File: config.mk
export PLATFORM = asap7
export DESIGN_NAME = scan_sequencer
export DESIGN_NICKNAME = d
export VERILOG_FILES = /design/src/rtl/cu_pkg.sv /design/src/rtl/scan_shifter.sv /design/src/rtl/scan_sequencer.sv
export SDC_FILE = /design/constraint.sdc
export NUM_CORES = 1
export LEC_CHECK = 0
export ABC_AREA = 1
export BUFFER_PORTS_ARGS = -buffer_cell BUFx2_ASAP7_75t_R
export CAP_MARGIN = 25
export CORE_ASPECT_RATIO = 0.5
export CORE_MARGIN = 0.75
export CORE_UTILIZATION = 52
export CORNER = TC
export CTS_BUF_LIST = BUFx16f_ASAP7_75t_R
export DETAILED_ROUTE_END_ITERATION = 6
export PLACE_DENSITY = 0.77
export SETUP_SLACK_MARGIN = 10.0
export SYNTH_ARGS = -nofsm -noshare
export SYNTH_HDL_FRONTEND = slang
export SYNTH_HIERARCHICAL = 1
export SYNTH_MINIMUM_KEEP_SIZE = 0
export SYNTH_SLANG_ARGS = --single-unit
File: constraint.sdc
# times in ps, capacitances in fF
create_clock -name clk -period 230 [get_ports clk]
set_input_delay 46 -clock clk [delete_from_list [all_inputs] [get_ports clk]]
set_output_delay 46 -clock clk [all_outputs]
set_load 0.5 [all_outputs]
File: src/rtl/cu_pkg.sv
// Shared definitions for the serial-programmed control unit and its
// sequencer: instruction-frame opcodes, ALU select encodings, the
// sequencer state type and the default frame length.
package cu_pkg;

  localparam int FRAME_W_DEF = 8;

  // opcode field, frame bits [7:6]
  localparam logic [1:0] OP_INITLZ_MEM = 2'b00;
  localparam logic [1:0] OP_ARITH      = 2'b01;
  localparam logic [1:0] OP_LOGIC      = 2'b10;
  localparam logic [1:0] OP_BUFFER     = 2'b11;

  // ALU select; meaning depends on OP_ARITH vs OP_LOGIC
  localparam logic SEL_ADD = 1'b0;
  localparam logic SEL_AND = 1'b0;
  localparam logic SEL_SUB = 1'b1;
  localparam logic SEL_OR  = 1'b1;

  typedef enum logic [2:0] {
    ST_IDLE   = 3'd0,
    ST_CLR    = 3'd1,
    ST_SHIFT  = 3'd2,
    ST_UPDATE = 3'd3,
    ST_RUN    = 3'd4,
    ST_DONE   = 3'd5
  } seq_state_t;

  function automatic int max3(input int a, input int b, input int c);
    int m;
    m = (a > b) ? a : b;
    return (m > c) ? m : c;
  endfunction

endpackage

File: src/rtl/scan_shifter.sv
// Parallel-load PISO (tx) paired with a SIPO (rx) for the control unit's
// scan chain.
//   clk, reset : clock, synchronous active-high reset
//   load       : tx <= frame, rx <= 0
//   shift      : tx shifts left (MSB out first), rx shifts in ser_in at LSB
//   frame      : parallel frame to transmit
//   ser_in     : serial data returned by the control unit
//   ser_out    : current tx MSB
//   rx         : captured serial bits
module scan_shifter #(
  parameter int FRAME_W = 8
) (
  input  logic               clk,
  input  logic               reset,
  input  logic               load,
  input  logic               shift,
  input  logic [FRAME_W-1:0] frame,
  input  logic               ser_in,
  output logic               ser_out,
  output logic [FRAME_W-1:0] rx
);

  logic [FRAME_W-1:0] tx;

  // tx fills with zeros as it shifts, so after a full frame its MSB is 0;
  // ser_out is therefore only ever non-zero while a shift phase is active.
  assign ser_out = tx[FRAME_W-1];

  always_ff @(posedge clk) begin
    if (reset) begin
      tx <= '0;
      rx <= '0;
    end else if (load) begin
      tx <= frame;
      rx <= '0;
    end else if (shift) begin
      tx <= {tx[FRAME_W-2:0], 1'b0};
      rx <= {rx[FRAME_W-2:0], ser_in};
    end
  end

endmodule

File: src/rtl/scan_sequencer.sv
// Sequencer for the serial-programmed control unit. Serialises a host frame
// MSB-first, then strobes update and run, captures the returned bits and
// pulses done. Also issues a clear strobe on request.
//   clk, reset  : clock, synchronous active-high reset
//   start/clear : host requests, sampled only in IDLE (clear wins)
//   frame       : instruction frame, latched on accepted start
//   busy, done  : status; done is a one-cycle pulse
//   result      : bits captured during the last frame's shift phase
//   ser_out/in  : serial data to / from the control unit
//   cu_reset, cu_shift, cu_update, cu_run : mutually exclusive strobes
//
// state  | meaning
// IDLE   | waiting for start/clear
// CLR    | cu_reset held for CLR_CYCLES
// SHIFT  | cu_shift held for FRAME_W cycles, frame serialised
// UPDATE | cu_update for one cycle
// RUN    | cu_run held for RUN_CYCLES
// DONE   | done pulse, result valid
module scan_sequencer
  import cu_pkg::*;
#(
  parameter int FRAME_W    = FRAME_W_DEF,
  parameter int RUN_CYCLES = 1,
  parameter int CLR_CYCLES = 1
) (
  input  logic               clk,
  input  logic               reset,
  input  logic               start,
  input  logic               clear,
  input  logic [FRAME_W-1:0] frame,
  output logic               busy,
  output logic               done,
  output logic [FRAME_W-1:0] result,
  output logic               ser_out,
  input  logic               ser_in,
  output logic               cu_reset,
  output logic               cu_shift,
  output logic               cu_update,
  output logic               cu_run
);

  localparam int CNT_W = $clog2(max3(FRAME_W, RUN_CYCLES, CLR_CYCLES) + 1);
  localparam logic [CNT_W-1:0] SHIFT_LAST = CNT_W'(FRAME_W - 1);
  localparam logic [CNT_W-1:0] RUN_LAST   = CNT_W'(RUN_CYCLES - 1);
  localparam logic [CNT_W-1:0] CLR_LAST   = CNT_W'(CLR_CYCLES - 1);

  seq_state_t         state, state_nxt;
  logic [CNT_W-1:0]   cnt, cnt_nxt;
  logic [FRAME_W-1:0] rx;
  logic               load, shift;

  assign load  = (state == ST_IDLE) && start && !clear;
  assign shift = (state == ST_SHIFT);

  scan_shifter #(.FRAME_W(FRAME_W)) u_shifter (
    .clk     (clk),
    .reset   (reset),
    .load    (load),
    .shift   (shift),
    .frame   (frame),
    .ser_in  (ser_in),
    .ser_out (ser_out),
    .rx      (rx)
  );

  // Counter restarts at 0 on every state change, so it never wraps.
  always_comb begin
    state_nxt = state;
    cnt_nxt   = cnt + CNT_W'(1);
    case (state)
      ST_IDLE: begin
        cnt_nxt = '0;
        if (clear)      state_nxt = ST_CLR;
        else if (start) state_nxt = ST_SHIFT;
      end
      ST_CLR: begin
        if (cnt == CLR_LAST) begin
          state_nxt = ST_DONE;
          cnt_nxt   = '0;
        end
      end
      ST_SHIFT: begin
        if (cnt == SHIFT_LAST) begin
          state_nxt = ST_UPDATE;
          cnt_nxt   = '0;
        end
      end
      ST_UPDATE: begin
        state_nxt = ST_RUN;
        cnt_nxt   = '0;
      end
      ST_RUN: begin
        if (cnt == RUN_LAST) begin
          state_nxt = ST_DONE;
          cnt_nxt   = '0;
        end
      end
      ST_DONE: begin
        state_nxt = ST_IDLE;
        cnt_nxt   = '0;
      end
      default: begin
        state_nxt = ST_IDLE;
        cnt_nxt   = '0;
      end
    endcase
  end

  // Outputs decode the next state, so they are registered and line up with
  // the state they describe. One-hot decode keeps the strobes exclusive.
  always_ff @(posedge clk) begin
    if (reset) begin
      state     <= ST_IDLE;
      cnt       <= '0;
      busy      <= 1'b0;
      done      <= 1'b0;
      result    <= '0;
      cu_reset  <= 1'b0;
      cu_shift  <= 1'b0;
      cu_update <= 1'b0;
      cu_run    <= 1'b0;
    end else begin
      state     <= state_nxt;
      cnt       <= cnt_nxt;
      busy      <= (state_nxt != ST_IDLE);
      done      <= (state_nxt == ST_DONE);
      cu_reset  <= (state_nxt == ST_CLR);
      cu_shift  <= (state_nxt == ST_SHIFT);
      cu_update <= (state_nxt == ST_UPDATE);
      cu_run    <= (state_nxt == ST_RUN);
      // only a frame transaction (RUN -> DONE) refreshes result; clear keeps it
      if (state == ST_RUN && state_nxt == ST_DONE)
        result <= rx;
    end
  end

endmodule

==> reports/qor.csv, run 1 <==
stage;metric;value;unit
grt;number of global-route vias before repair;1760;
grt;global-route wire length before repair;691;µm
sta;final hold violations;0;
floorplanning;die area;77.92;µm²
finish;Diodes inserted;0;
floorplanning;Die H;6.628;µm
cts;Hold-fix buffers, CTS;0;
sta;final number of setup-violating endpoints;22;
yosys;synthesized area;27.35;µm²
finish;synthesis-to-layout area growth;26.39;%
finish;multi-input logic area;14.07;µm²
yosys;average size of a mapped cell;0.1396;µm²
min_path;Hold Startpoint;frame[0];
cts;clock sink total;37;
sta;setup TNS;-123.5;ps
critical_path;RR Startpoint;state[0];
sta;Pins Over Slew Limit;0;
detailed_routing;Post-DRT Antenna Nets;0;
detailed_routing;DRC marker count from the first detailed-route iteration;16;
sta;Max Clk Rate;4.201;GHz
sta;Least-Margin Pin Slew;63.54;ps
critical_path;crit path max fanout;5;
critical_path;Required @ worst endpoint;261;ps
yosys;flops & latches, synth;37;
pwr;Tot Pwr;981.0;µW
floorplanning;Ports;28;
cts;Clk Latency, worst-skew pair;40;ps
cts;CTS tree;built;
run;Max-Cap Viols;0;
pwr;Internal Power;662.3;µW
detailed_routing;top sig layer;M5;
pwr;Sw Ratio;0.3248;
floorplanning;Die W;11.76;µm
critical_path;most frequent CP cell;NOR2x2;
grt;largest net degree at the start of global routing;17;
finish;Filler Cells Inserted;222;
cts;H-Tree Level Count;2;
critical_path;CP max stage cell;DFFHQNx1;
detailed_routing;M3 routed WL;206;µm
pwr;Switch Pwr;318.6;µW
critical_path;cell family with the largest share of critical-path delay;simple AND/OR/NAND/NOR gates;
floorplanning;Core ar.;49.60;µm²
finish;final instance area;34.57;µm²
detailed_routing;DR vias/cell;5.840;
detailed_routing;DR vias;1682;
grt;grt ovf;0;
pwr;Clock power frac;0.269;
sta;final worst path period share;1.035;
sta;RSZ-0062 raised after global routing;true;
yosys;Syn. warnings;33;
critical_path;endpoint type of the worst setup path;flip-flop;
finish;most frequent cells in the layout;36 x DFFHQNx1, 31 x INVx1, 27 x BUFx2;
pwr;power share of the combinational group;0.417;
detailed_routing;final WL;401;µm
finish;Storage cell area;10.80;µm²
critical_path;Worst setup SP type;flip-flop;
outcome;status;complete, but fails checks;
cts;CTS Root Cell;BUFx16f;
yosys;Netlist cell types;27;
finish;commonest non-fill, non-tap cell in the layout;DFFHQNx1;
floorplanning;Initial Utilization;0.5514;
detailed_routing;residual DRC count;0;
outcome;violated checks;negative setup slack;
finish;proportion of layout cells with a drive suffix above 1;0.4365;
critical_path;worst path bufs/invs;2;
place;detailed-placement wirelength estimate;303.6;µm
critical_path;WS Path Type;reg -> reg;
critical_path;crit-path cells;NAND2x2 -> NOR2x2 -> AND3x4 -> BUFx3 -> NOR2x2 -> BUFx6f -> AOI211x1;
detailed_routing;post-DR wirelength/cell;1.392;µm
sta;skew final;2.343;ps
critical_path;CP Launch Point;state[0];
place;routability cong.;0.5238;
sta;Rel. slew slack;0.8014;
critical_path;Worst EP arrival;269;ps
detailed_routing;DRT M2 WL;160;µm
place;IO buf count;27;
detailed_routing;DR WL M4;22;µm
floorplanning;row cnt;18;
detailed_routing;drt first pass iters;2;
yosys;post-synthesis sequential area ratio;0.3945;
pwr;register share of total power;0.314;
pwr;P_leak;0.03365;µW
sta;worst setup margin;-8.064;ps
yosys;post-synth net total;209;
place;Post-DP Area;31.61;µm²
yosys;post-synthesis instance total;196;
sta;Min Hold Slack;30.25;ps
critical_path;Slowest Stage Delay on Critical Path;67;ps
pwr;VDD IR-drop max;10.21;mV
cts;clock buffer count from CTS;5;
cts;Max clock buf depth;2;
cts;clock transition at the registers of the reported paths;11;ps
min_path;worst min path class;in -> reg;
sta;post-route minimum period;238.1;ps
finish;Layout Nets;264;
grt;GRT Total Usage;0.06971;
place;pre-CTS setup slack;-9.624;ps
pwr;Power Density;28380;mW/mm²
## through the flow
stage                     instances    util
after floorplan                 196       -
after global placement          276  0.6373
after detailed placement        276  0.6373
after CTS                       285  0.6914
after global routing            288  0.6969
final                           288  0.6969
## state kept, by name, summed over array words and instances (netlist names)
signal,count
cu_run,1
cu_reset,1
state,3
cu_shift,1
busy,1
result,8
cnt,4
cu_update,1
done,1
u_shifter/tx,8
u_shifter/rx,8
## tightest hold or removal path: stages
cell,delay [ps]
BUFx2,16
AOI22x1,10
NOR2x1,9
## cell usage after synthesis
library cell | n | area share
OA21x2 | 2 | 0.0075
INVx4 | 1 | 0.0032
AND3x1 | 7 | 0.022
AND2x4 | 4 | 0.021
INVx8 | 1 | 0.0053
NAND3x1 | 1 | 0.0059
BUFx2 | 1 | 0.0027
BUFx6f | 2 | 0.011
AOI22x1 | 1 | 0.0053
AND2x2 | 14 | 0.045
NAND2x2 | 3 | 0.016
NOR2x1 | 22 | 0.070
BUFx12f | 3 | 0.029
NAND2x1 | 10 | 0.032
INVx2 | 2 | 0.0043
INVx1 | 31 | 0.050
XOR2x2 | 1 | 0.0059
OR3x1 | 1 | 0.0032
AOI21x1 | 5 | 0.021
DFFHQNx1 | 37 | 0.39
AOI211x1 | 13 | 0.083
INVx3 | 1 | 0.0027
OAI21x1 | 19 | 0.081
NOR2x2 | 11 | 0.059
AO21x1 | 1 | 0.0032
NOR3x2 | 1 | 0.011
NOR3x1 | 1 | 0.0059
## worst paths after layout
kind / slack, ps / end / cells past startpoint
min: 30 / u_shifter/tx[0] / 3
min reg2reg: 60 / u_shifter/tx[5] / 1
max: -8 / u_shifter/tx[4] / 7
max reg2reg: -8 / u_shifter/tx[4] / 7
## metal layers
metal	track usage	vias to the layer above
M1	-	719
M2	0.1427	882
M3	0.1502	58
M4	0.02334	23
M5	0.02299	0
M6	0	0
M7	0	-
## cells by family (layout without fill, tap and decap cells)
family                 after synthesis  after routing  share of synthesized area
buffers and inverters               42             98                     0.1071
AND/OR/NAND/NOR                     75             75                     0.2910
flip-flops                          37             37                     0.3945
AO/OA/AOI/OAI                       41             41                     0.2015
XOR/XNOR                             1              1                   0.005864
## cell type report
type	instances	share of cell area
Inverter	36	0.05146
Timing Repair Buffer	54	0.1396
Tap cell	36	0.03037
Sequential cell	37	0.3125
Multi-Input combinational cell	117	0.4070
Clock buffer	6	0.05567
Clock inverter	2	0.003374
## power groups by stage
stage,sequential (µW),clock [µW],combinational [µW]
detailed placement,313,0,383
finish,308,264,409
global placement,312,0,379
CTS,309,265,405
floorplan,308,0,296
global route,311,272,430
## repair_timing
item / 4_1_cts / 5_1_grt
gates resized for setup: 8 / 1
pin swaps: 10 / 5
setup endpoints to repair: 28 / 30
setup buffers: 1 / 3
(Power assumes the default switching activity.)
==> run 2, diff against run 1 <==
CORE_UTILIZATION = 51   (was 52)
PLACE_DENSITY = 0.76   (was 0.77)
SYNTH_HIERARCHICAL = unset   (was 1)
SYNTH_MINIMUM_KEEP_SIZE = unset   (was 0)
==> run 2 against run 1 <==
  * The flow still finishes with violations (negative setup slack)
  * Setup slack worse by 2.8 ps
  * Synthesized cell count up 3.6%
  * Global-route usage up 0.46 points
  * Sequential power down 20%
  * Flip-flop and latch count unchanged
  * Clock-buffer cell count down 1
  * Critical endpoint is now result[3]
  * Largest power group is now sequential cells
  * Highest routed layer unchanged
==> reports/qor.csv, run 2 <==
stage;metric;value;unit;change
outcome;status;complete, but fails checks;;
outcome;violated checks;negative setup slack;;
cts;clock transition at the registers of the reported paths;10;ps;about the same
critical_path;Slowest Stage Delay on Critical Path;66;ps;about the same
pwr;Power Density;21670;mW/mm²;-24%
critical_path;crit-path cells;NAND2x2 -> NOR2x1 -> NAND2x1 -> OAI21x1 -> OAI21x1 -> BUFx6f -> AND2x2 -> NOR2x2;;
detailed_routing;DRC marker count from the first detailed-route iteration;32;;+16
yosys;synthesized area;25.62;µm²;-6.3%
cts;CTS Root Cell;BUFx16f;;
detailed_routing;drt first pass iters;2;;unchanged
cts;Hold-fix buffers, CTS;0;;unchanged
floorplanning;Die H;6.511;µm;-1.8%
detailed_routing;residual DRC count;0;;unchanged
sta;Min Hold Slack;28.61;ps;-1.638 ps
sta;final number of setup-violating endpoints;8;;-64%
critical_path;crit path max fanout;8;;+3
sta;Rel. slew slack;0.8315;;+0.03002
place;routability cong.;0.4902;;-6.4%
finish;synthesis-to-layout area growth;29.99;%;
critical_path;WS Path Type;reg -> reg;;
yosys;Syn. warnings;1;;-97%
grt;number of global-route vias before repair;1734;;-1.5%
finish;most frequent cells in the layout;41 x INVx1, 37 x DFFHQNx1, 29 x NAND2x1;;
grt;grt ovf;0;;unchanged
cts;Max clock buf depth;2;;unchanged
pwr;VDD IR-drop max;8.372;mV;-18%
detailed_routing;DR WL M4;26;µm;+18%
detailed_routing;DR vias;1711;;+1.7%
detailed_routing;DR vias/cell;5.761;;-1.4%
sta;final worst path period share;1.047;;+0.01200
critical_path;RR Startpoint;state[0];;
finish;Filler Cells Inserted;239;;+7.7%
yosys;flops & latches, synth;37;;unchanged
min_path;Hold Startpoint;frame[4];;
critical_path;Worst setup SP type;flip-flop;;
floorplanning;Ports;28;;unchanged
finish;Diodes inserted;0;;unchanged
cts;H-Tree Level Count;2;;unchanged
finish;top flop regs;result (8), u_shifter.rx (8), u_shifter.tx (8);;
pwr;Tot Pwr;721.7;µW;-26%
sta;Pins Over Slew Limit;0;;unchanged
min_path;worst min path class;in -> reg;;
floorplanning;row cnt;18;;unchanged
finish;final instance area;33.30;µm²;-3.7%
detailed_routing;DRT M2 WL;164;µm;+2.5%
sta;worst setup margin;-10.82;ps;-2.761 ps
yosys;largest cells by area after synthesis;DFFHQNx1 42%, NAND2x1 10%, NOR2x1 7.5%;;
yosys;Post-synth top cells;42 x INVx1, 37 x DFFHQNx1, 30 x NAND2x1;;
yosys;post-synthesis sequential area ratio;0.4212;;+0.02672
cts;clock buffer count from CTS;5;;unchanged
yosys;top cell type's share of synthesized area;0.4212;;+0.02672
cts;CTS tree;built;;
yosys;async set-reset flop share out of synthesis;0;;unchanged
yosys;Synth area leader;DFFHQNx1;;
cts;Clk Latency, worst-skew pair;39;ps;about the same
critical_path;endpoint type of the worst setup path;flip-flop;;
finish;Layout Nets;273;;+3.4%
critical_path;Worst EP arrival;274;ps;+5 ps
yosys;post-synth net total;216;;+3.3%
sta;skew final;1.935;ps;-0.4081 ps
floorplanning;Core ar.;48.55;µm²;-2.1%
yosys;post-synthesis instance total;203;;+3.6%
detailed_routing;M3 routed WL;194;µm;-5.8%
floorplanning;Initial Utilization;0.5276;;-0.02381
critical_path;most frequent CP cell;OAI21x1;;
sta;final hold violations;0;;unchanged
place;Post-DP Area;30.28;µm²;-4.2%
yosys;average size of a mapped cell;0.1262;µm²;-9.6%
yosys;Most used DFF post-synth;DFFHQNx1;;
detailed_routing;post-DR wirelength/cell;1.364;µm;-2.1%
place;pre-CTS setup slack;-12.15;ps;-2.525 ps
pwr;P_leak;0.03232;µW;-4.0%
yosys;count leader, synth;INVx1;;
sta;post-route minimum period;240.8;ps;+2.761 ps
sta;Least-Margin Pin Slew;53.93;ps;-9.607 ps
grt;global-route wire length before repair;713;µm;+3.2%
run;Max-Cap Viols;0;;unchanged
sta;RSZ-0062 raised after global routing;true;;
place;detailed-placement wirelength estimate;293.6;µm;-3.3%
cts;clock sink total;37;;unchanged
floorplanning;Die W;11.52;µm;-2.0%
sta;Max Clk Rate;4.152;GHz;-1.1%
detailed_routing;final WL;405;µm;+1.0%
grt;largest net degree at the start of global routing;18;;+1
critical_path;Required @ worst endpoint;264;ps;+3 ps
place;IO buf count;27;;unchanged
grt;GRT Total Usage;0.07433;;+0.004624
finish;commonest non-fill, non-tap cell in the layout;INVx1;;
floorplanning;die area;75.02;µm²;-3.7%
critical_path;CP max stage cell;DFFHQNx1;;
critical_path;CP Launch Point;state[0];;
finish;proportion of layout cells with a drive suffix above 1;0.3487;;-0.08785
detailed_routing;Post-DRT Antenna Nets;0;;unchanged
yosys;Netlist cell types;23;;-15%
run 2: power breakdown:
part	internal [µW]	switching, µW	leakage (µW)
Clock	153	80.9	0.00271
Sequential	233	12.6	0.00817
Combinational	116	126	0.0214
run 2: cell type report:
class / instances / area [µm²] / share of cell area
tap: 36 / 1.050 / 0.03152
timing repair buffer: 56 / 4.943 / 0.1484
inverter: 43 / 1.983 / 0.05954
multi-input combinational: 117 / 12.76 / 0.3831
clock buffer: 5 / 1.604 / 0.04816
sequential: 37 / 10.79 / 0.3240
clock inverter: 3 / 0.1750 / 0.005254
run 2: path summary, 6_finish.rpt:
| check | to | slack, ps | cells past startpoint |
|---|---|---|---|
| worst max-delay path | result[3] | -11 | 8 |
| worst min-delay path | u_shifter.tx[4] | 29 | 3 |
| worst max register to register | result[3] | -11 | 8 |
| worst min register to register | result[3] | 68 | 2 |
run 2: critical path: cells and delay by family (launching register included):
kind | cells | cell delay (ps)
compound gates | 2 | 39
flops | 1 | 66
simple gates | 5 | 100
buf+inv | 1 | 26
run 2: logic make-up after synthesis:
kind of cell	count (synthesis)	synth area share
buffers and inverters	49	0.09732
AND/OR/NAND/NOR	73	0.2732
XOR/XNOR	1	0.006261
flip-flops	37	0.4212
AO/OA/AOI/OAI	43	0.2020
run 2: per-stage QoR:
| step | utilization | instances | TNS, ps |
|---|---|---|---|
| 2_1_floorplan | - | 203 | -396.4 |
| 3_3_place_gp | 0.6237 | 283 | -39.32 |
| 3_5_place_dp | 0.6237 | 283 | -124.1 |
| 4_1_cts | 0.6802 | 296 | -61.98 |
| 5_1_grt | 0.6859 | 297 | -151.0 |
| 6_report | 0.6859 | 297 | -68.05 |
run 2: repair_timing:
item / 4_1_cts / 5_1_grt
cloned: 1 / 0
endpoints found under the setup margin: 20 / 25
setup buffers: 4 / 2
resized for setup: 9 / 5
pin swaps: 8 / 5
run 2: layer usage:
| metal | part of all wire | GRT usage | vias up |
|---|---|---|---|
| M7 | 0 | 0 | - |
| M6 | 0 | 0 | 0 |
| M5 | 0.047 | 0.03471 | 0 |
| M4 | 0.064 | 0.02698 | 22 |
| M3 | 0.48 | 0.1443 | 66 |
| M2 | 0.40 | 0.1589 | 893 |
| M1 | - | - | 730 |
==> run 3, diff against run 2 <==
ABC_AREA = unset   (was 1)
PLACE_DENSITY = 0.77   (was 0.76)
==> run 3 against run 2 <==
  * The flow now finishes without violations
  * Flip-flop and latch count unchanged
  * Sequential share of layout area up 4.9 points
  * Hold slack better by 1.3 ps
  * Die area down 8.0%
  * Register-to-register slack better by 19 ps
  * Cell area down 13%
  * Power down 20%
  * Cell count down 16%
  * Global-route usage down 0.051 points
  * Sequential power down 4%
  * Synthesized cell count down 15%
  * Area after synthesis down 9.7%
==> reports/qor.csv, run 3 <==
stage;metric;value;unit;change
outcome;status;completed;;
sta;final number of setup-violating endpoints;0;;-8
finish;most frequent cells in the layout;36 x DFFHQNx1, 30 x INVx1, 28 x BUFx2;;
sta;Max Clk Rate;4.503;GHz;+8.4%
finish;Filler Cells Inserted;220;;-7.9%
floorplanning;Initial Utilization;0.5301;;+0.002457
critical_path;Worst EP arrival;255;ps;-19 ps
place;routability cong.;0.5203;;+6.1%
cts;clock transition at the registers of the reported paths;11;ps;about the same
finish;Layout Nets;226;;-17%
yosys;flops & latches, synth;37;;unchanged
sta;post-route minimum period;222.1;ps;-18.75 ps
pwr;register share of total power;0.405;;+0.065
sta;skew final;2.775;ps;+0.8400 ps
pwr;VDD IR-drop max;7.322;mV;-13%
grt;largest net degree at the start of global routing;26;;+8
sta;Rel. slew slack;0.8190;;-0.01242
pwr;Power Density;19960;mW/mm²;-7.9%
floorplanning;row cnt;17;;-1
sta;Pins Over Slew Limit;0;;unchanged
cts;Hold-fix buffers, CTS;0;;unchanged
floorplanning;Core ar.;43.62;µm²;-10%
sta;RSZ-0062 raised after global routing;true;;
cts;clock buffer count from CTS;5;;unchanged
grt;global-route wire length before repair;627;µm;-12%
finish;final cell count without fillers;248;;-16%
floorplanning;Ports;28;;unchanged
critical_path;crit path max fanout;8;;unchanged
yosys;async set-reset flop share out of synthesis;0;;unchanged
detailed_routing;post-DR wirelength/cell;1.573;µm;+15%
place;placed insts;235;;-17%
detailed_routing;DR vias;1617;;-5.5%
grt;GRT Total Usage;0.07382;;-0.0005107
yosys;top cell type's share of synthesized area;0.4666;;+0.04541
floorplanning;Die W;11.02;µm;-4.3%
sta;Least-Margin Pin Slew;57.91;ps;+3.973 ps
floorplanning;die area;69.01;µm²;-8.0%
yosys;post-synthesis instance total;172;;-15%
cts;H-Tree Level Count;2;;unchanged
critical_path;Worst setup SP type;flip-flop;;
detailed_routing;residual DRC count;0;;unchanged
place;IO buf count;27;;unchanged
yosys;Post-synth top cells;37 x DFFHQNx1, 31 x INVx1, 20 x OA211x2;;
yosys;Synth area leader;DFFHQNx1;;
yosys;Most used DFF post-synth;DFFHQNx1;;
pwr;power share of the combinational group;0.185;;-0.151
detailed_routing;final WL;390;µm;-3.7%
critical_path;Required @ worst endpoint;263;ps;about the same
grt;number of global-route vias before repair;1486;;-14%
finish;proportion of layout cells with a drive suffix above 1;0.4206;;+0.07190
sta;setup TNS;0;ps;+68.05 ps
pwr;Sw Ratio;0.2520;;-0.05172
sta;final worst path period share;0.9655;;-0.08152
yosys;count leader, synth;DFFHQNx1;;
cts;CTS tree;built;;
cts;Clk Latency, worst-skew pair;40;ps;about the same
place;Post-DP Area;26.43;µm²;-13%
finish;synthesis-to-layout area growth;25.22;%;
pwr;Tot Pwr;577.9;µW;-20%
yosys;post-synth net total;185;;-14%
yosys;Syn. warnings;1;;unchanged
detailed_routing;Post-DRT Antenna Nets;0;;unchanged
finish;Diodes inserted;0;;unchanged
detailed_routing;DR vias/cell;6.520;;+13%
detailed_routing;drt first pass iters;2;;unchanged
finish;top flop regs;result (8), u_shifter.rx (8), u_shifter.tx (8);;
sta;final hold violations;0;;unchanged
grt;grt ovf;0;;unchanged
yosys;post-synthesis sequential area ratio;0.4666;;+0.04541
critical_path;endpoint type of the worst setup path;flip-flop;;
place;detailed-placement wirelength estimate;263;µm;-10%
finish;commonest non-fill, non-tap cell in the layout;DFFHQNx1;;
pwr;Clock power frac;0.409;;+0.084
yosys;average size of a mapped cell;0.1344;µm²;+6.5%
floorplanning;Die H;6.261;µm;-3.8%
detailed_routing;DRC marker count from the first detailed-route iteration;30;;-6.3%
cts;clock sink total;37;;unchanged
finish;final instance area;28.96;µm²;-13%
cts;CTS Root Cell;BUFx16f;;
run;Max-Cap Viols;0;;unchanged
critical_path;WS Path Type;reg -> reg;;
min_path;worst min path class;in -> reg;;
pwr;P_leak;0.02876;µW;-11%
cts;Max clock buf depth;2;;unchanged
pwr;Internal Power;432.2;µW;-14%
pwr;Switch Pwr;145.6;µW;-34%
yosys;Netlist cell types;23;;unchanged
yosys;synthesized area;23.12;µm²;-9.7%
yosys;largest cells by area after synthesis;DFFHQNx1 47%, OA211x2 10%, NAND2x1 6.8%;;
-- run 3: cell count changes in the layout (fill, tap and decap cells not counted), moves of 7 or more --
cell     before  now
INVx1        41   30
OAI21x1      14    1
NOR2x2        9    0
OA211x2       0   20
AOI21x1      15    8
NOR2x1       18    3
OR3x1         0    9
BUFx3        21   14
NAND2x1      29   18
-- run 3: critical path: stages (launching register included) --
cell      delay (ps)
DFFHQNx1          69
BUFx3             28
AND4x2            44
BUFx6f            27
NAND2x1           10
OA211x2           35
-- run 3: metal layers --
layer / wire length, µm / global-route usage / up-vias
M1: - / - / 655
M2: 165 / 0.1551 / 860
M3: 180 / 0.1476 / 78
M4: 29 / 0.02852 / 24
M5: 15 / 0.02997 / 0
M6: 0 / 0 / 0
M7: 0 / 0 / -
-- run 3: repair_timing --
item	4_1_cts	5_1_grt
gates cloned	1	0
gates resized for setup	2	4
pin swaps	0	1
endpoints found under the hold margin	0	0
setup buffers	1	3
endpoints found under the setup margin	17	23
-- run 3: layout make-up --
class	count	area [µm²]	area share
multi-input combinational	93	10.22	0.3530
clock buffer	5	1.604	0.05539
timing repair buffer	45	3.762	0.1299
inverter	31	1.371	0.04733
sequential	37	10.80	0.3731
clock inverter	3	0.2041	0.007049
tap	34	0.9914	0.03424
-- run 3: cells by family (layout without fill, tap and decap cells) --
logic type      Yosys count  count (layout)  share of synthesized area
compound gates           41              41                     0.2119
flops                    37              37                     0.4666
xor+xnor                  2               2                    0.01387
simple gates             50              50                     0.2074
buf+inv                  42              84                     0.1003
-- run 3: path summary, 6_finish.rpt --
check                                startpoint               to  slack [ps]  cells past startpoint
worst max-delay path                   state[1]        result[0]           8                      5
worst min-delay path                   frame[7]  u_shifter.tx[7]          30                      3
worst max register to register         state[1]        result[0]           8                      5
worst min register to register  u_shifter.tx[4]  u_shifter.tx[4]          65                      2
-- run 3: through the flow --
step	utilization	worst slack (ps)	hold slack (ps)
2_1_floorplan	-	-6.320	54.49
3_3_place_gp	0.6059	3.920	64.49
3_5_place_dp	0.6059	-4.945	65.62
4_1_cts	0.6517	6.730	30.77
5_1_grt	0.6638	3.656	30.56
6_report	0.6638	7.925	29.90
-- run 3: power by group through the flow --
stage | clock network (µW) | logic [µW] | registers (µW)
after CTS | 236 | 105 | 234
after global placement | 0 | 100 | 238
after global routing | 244 | 113 | 235
after detailed placement | 0 | 102 | 238
final | 236 | 107 | 234
after floorplan | 0 | 84.4 | 237
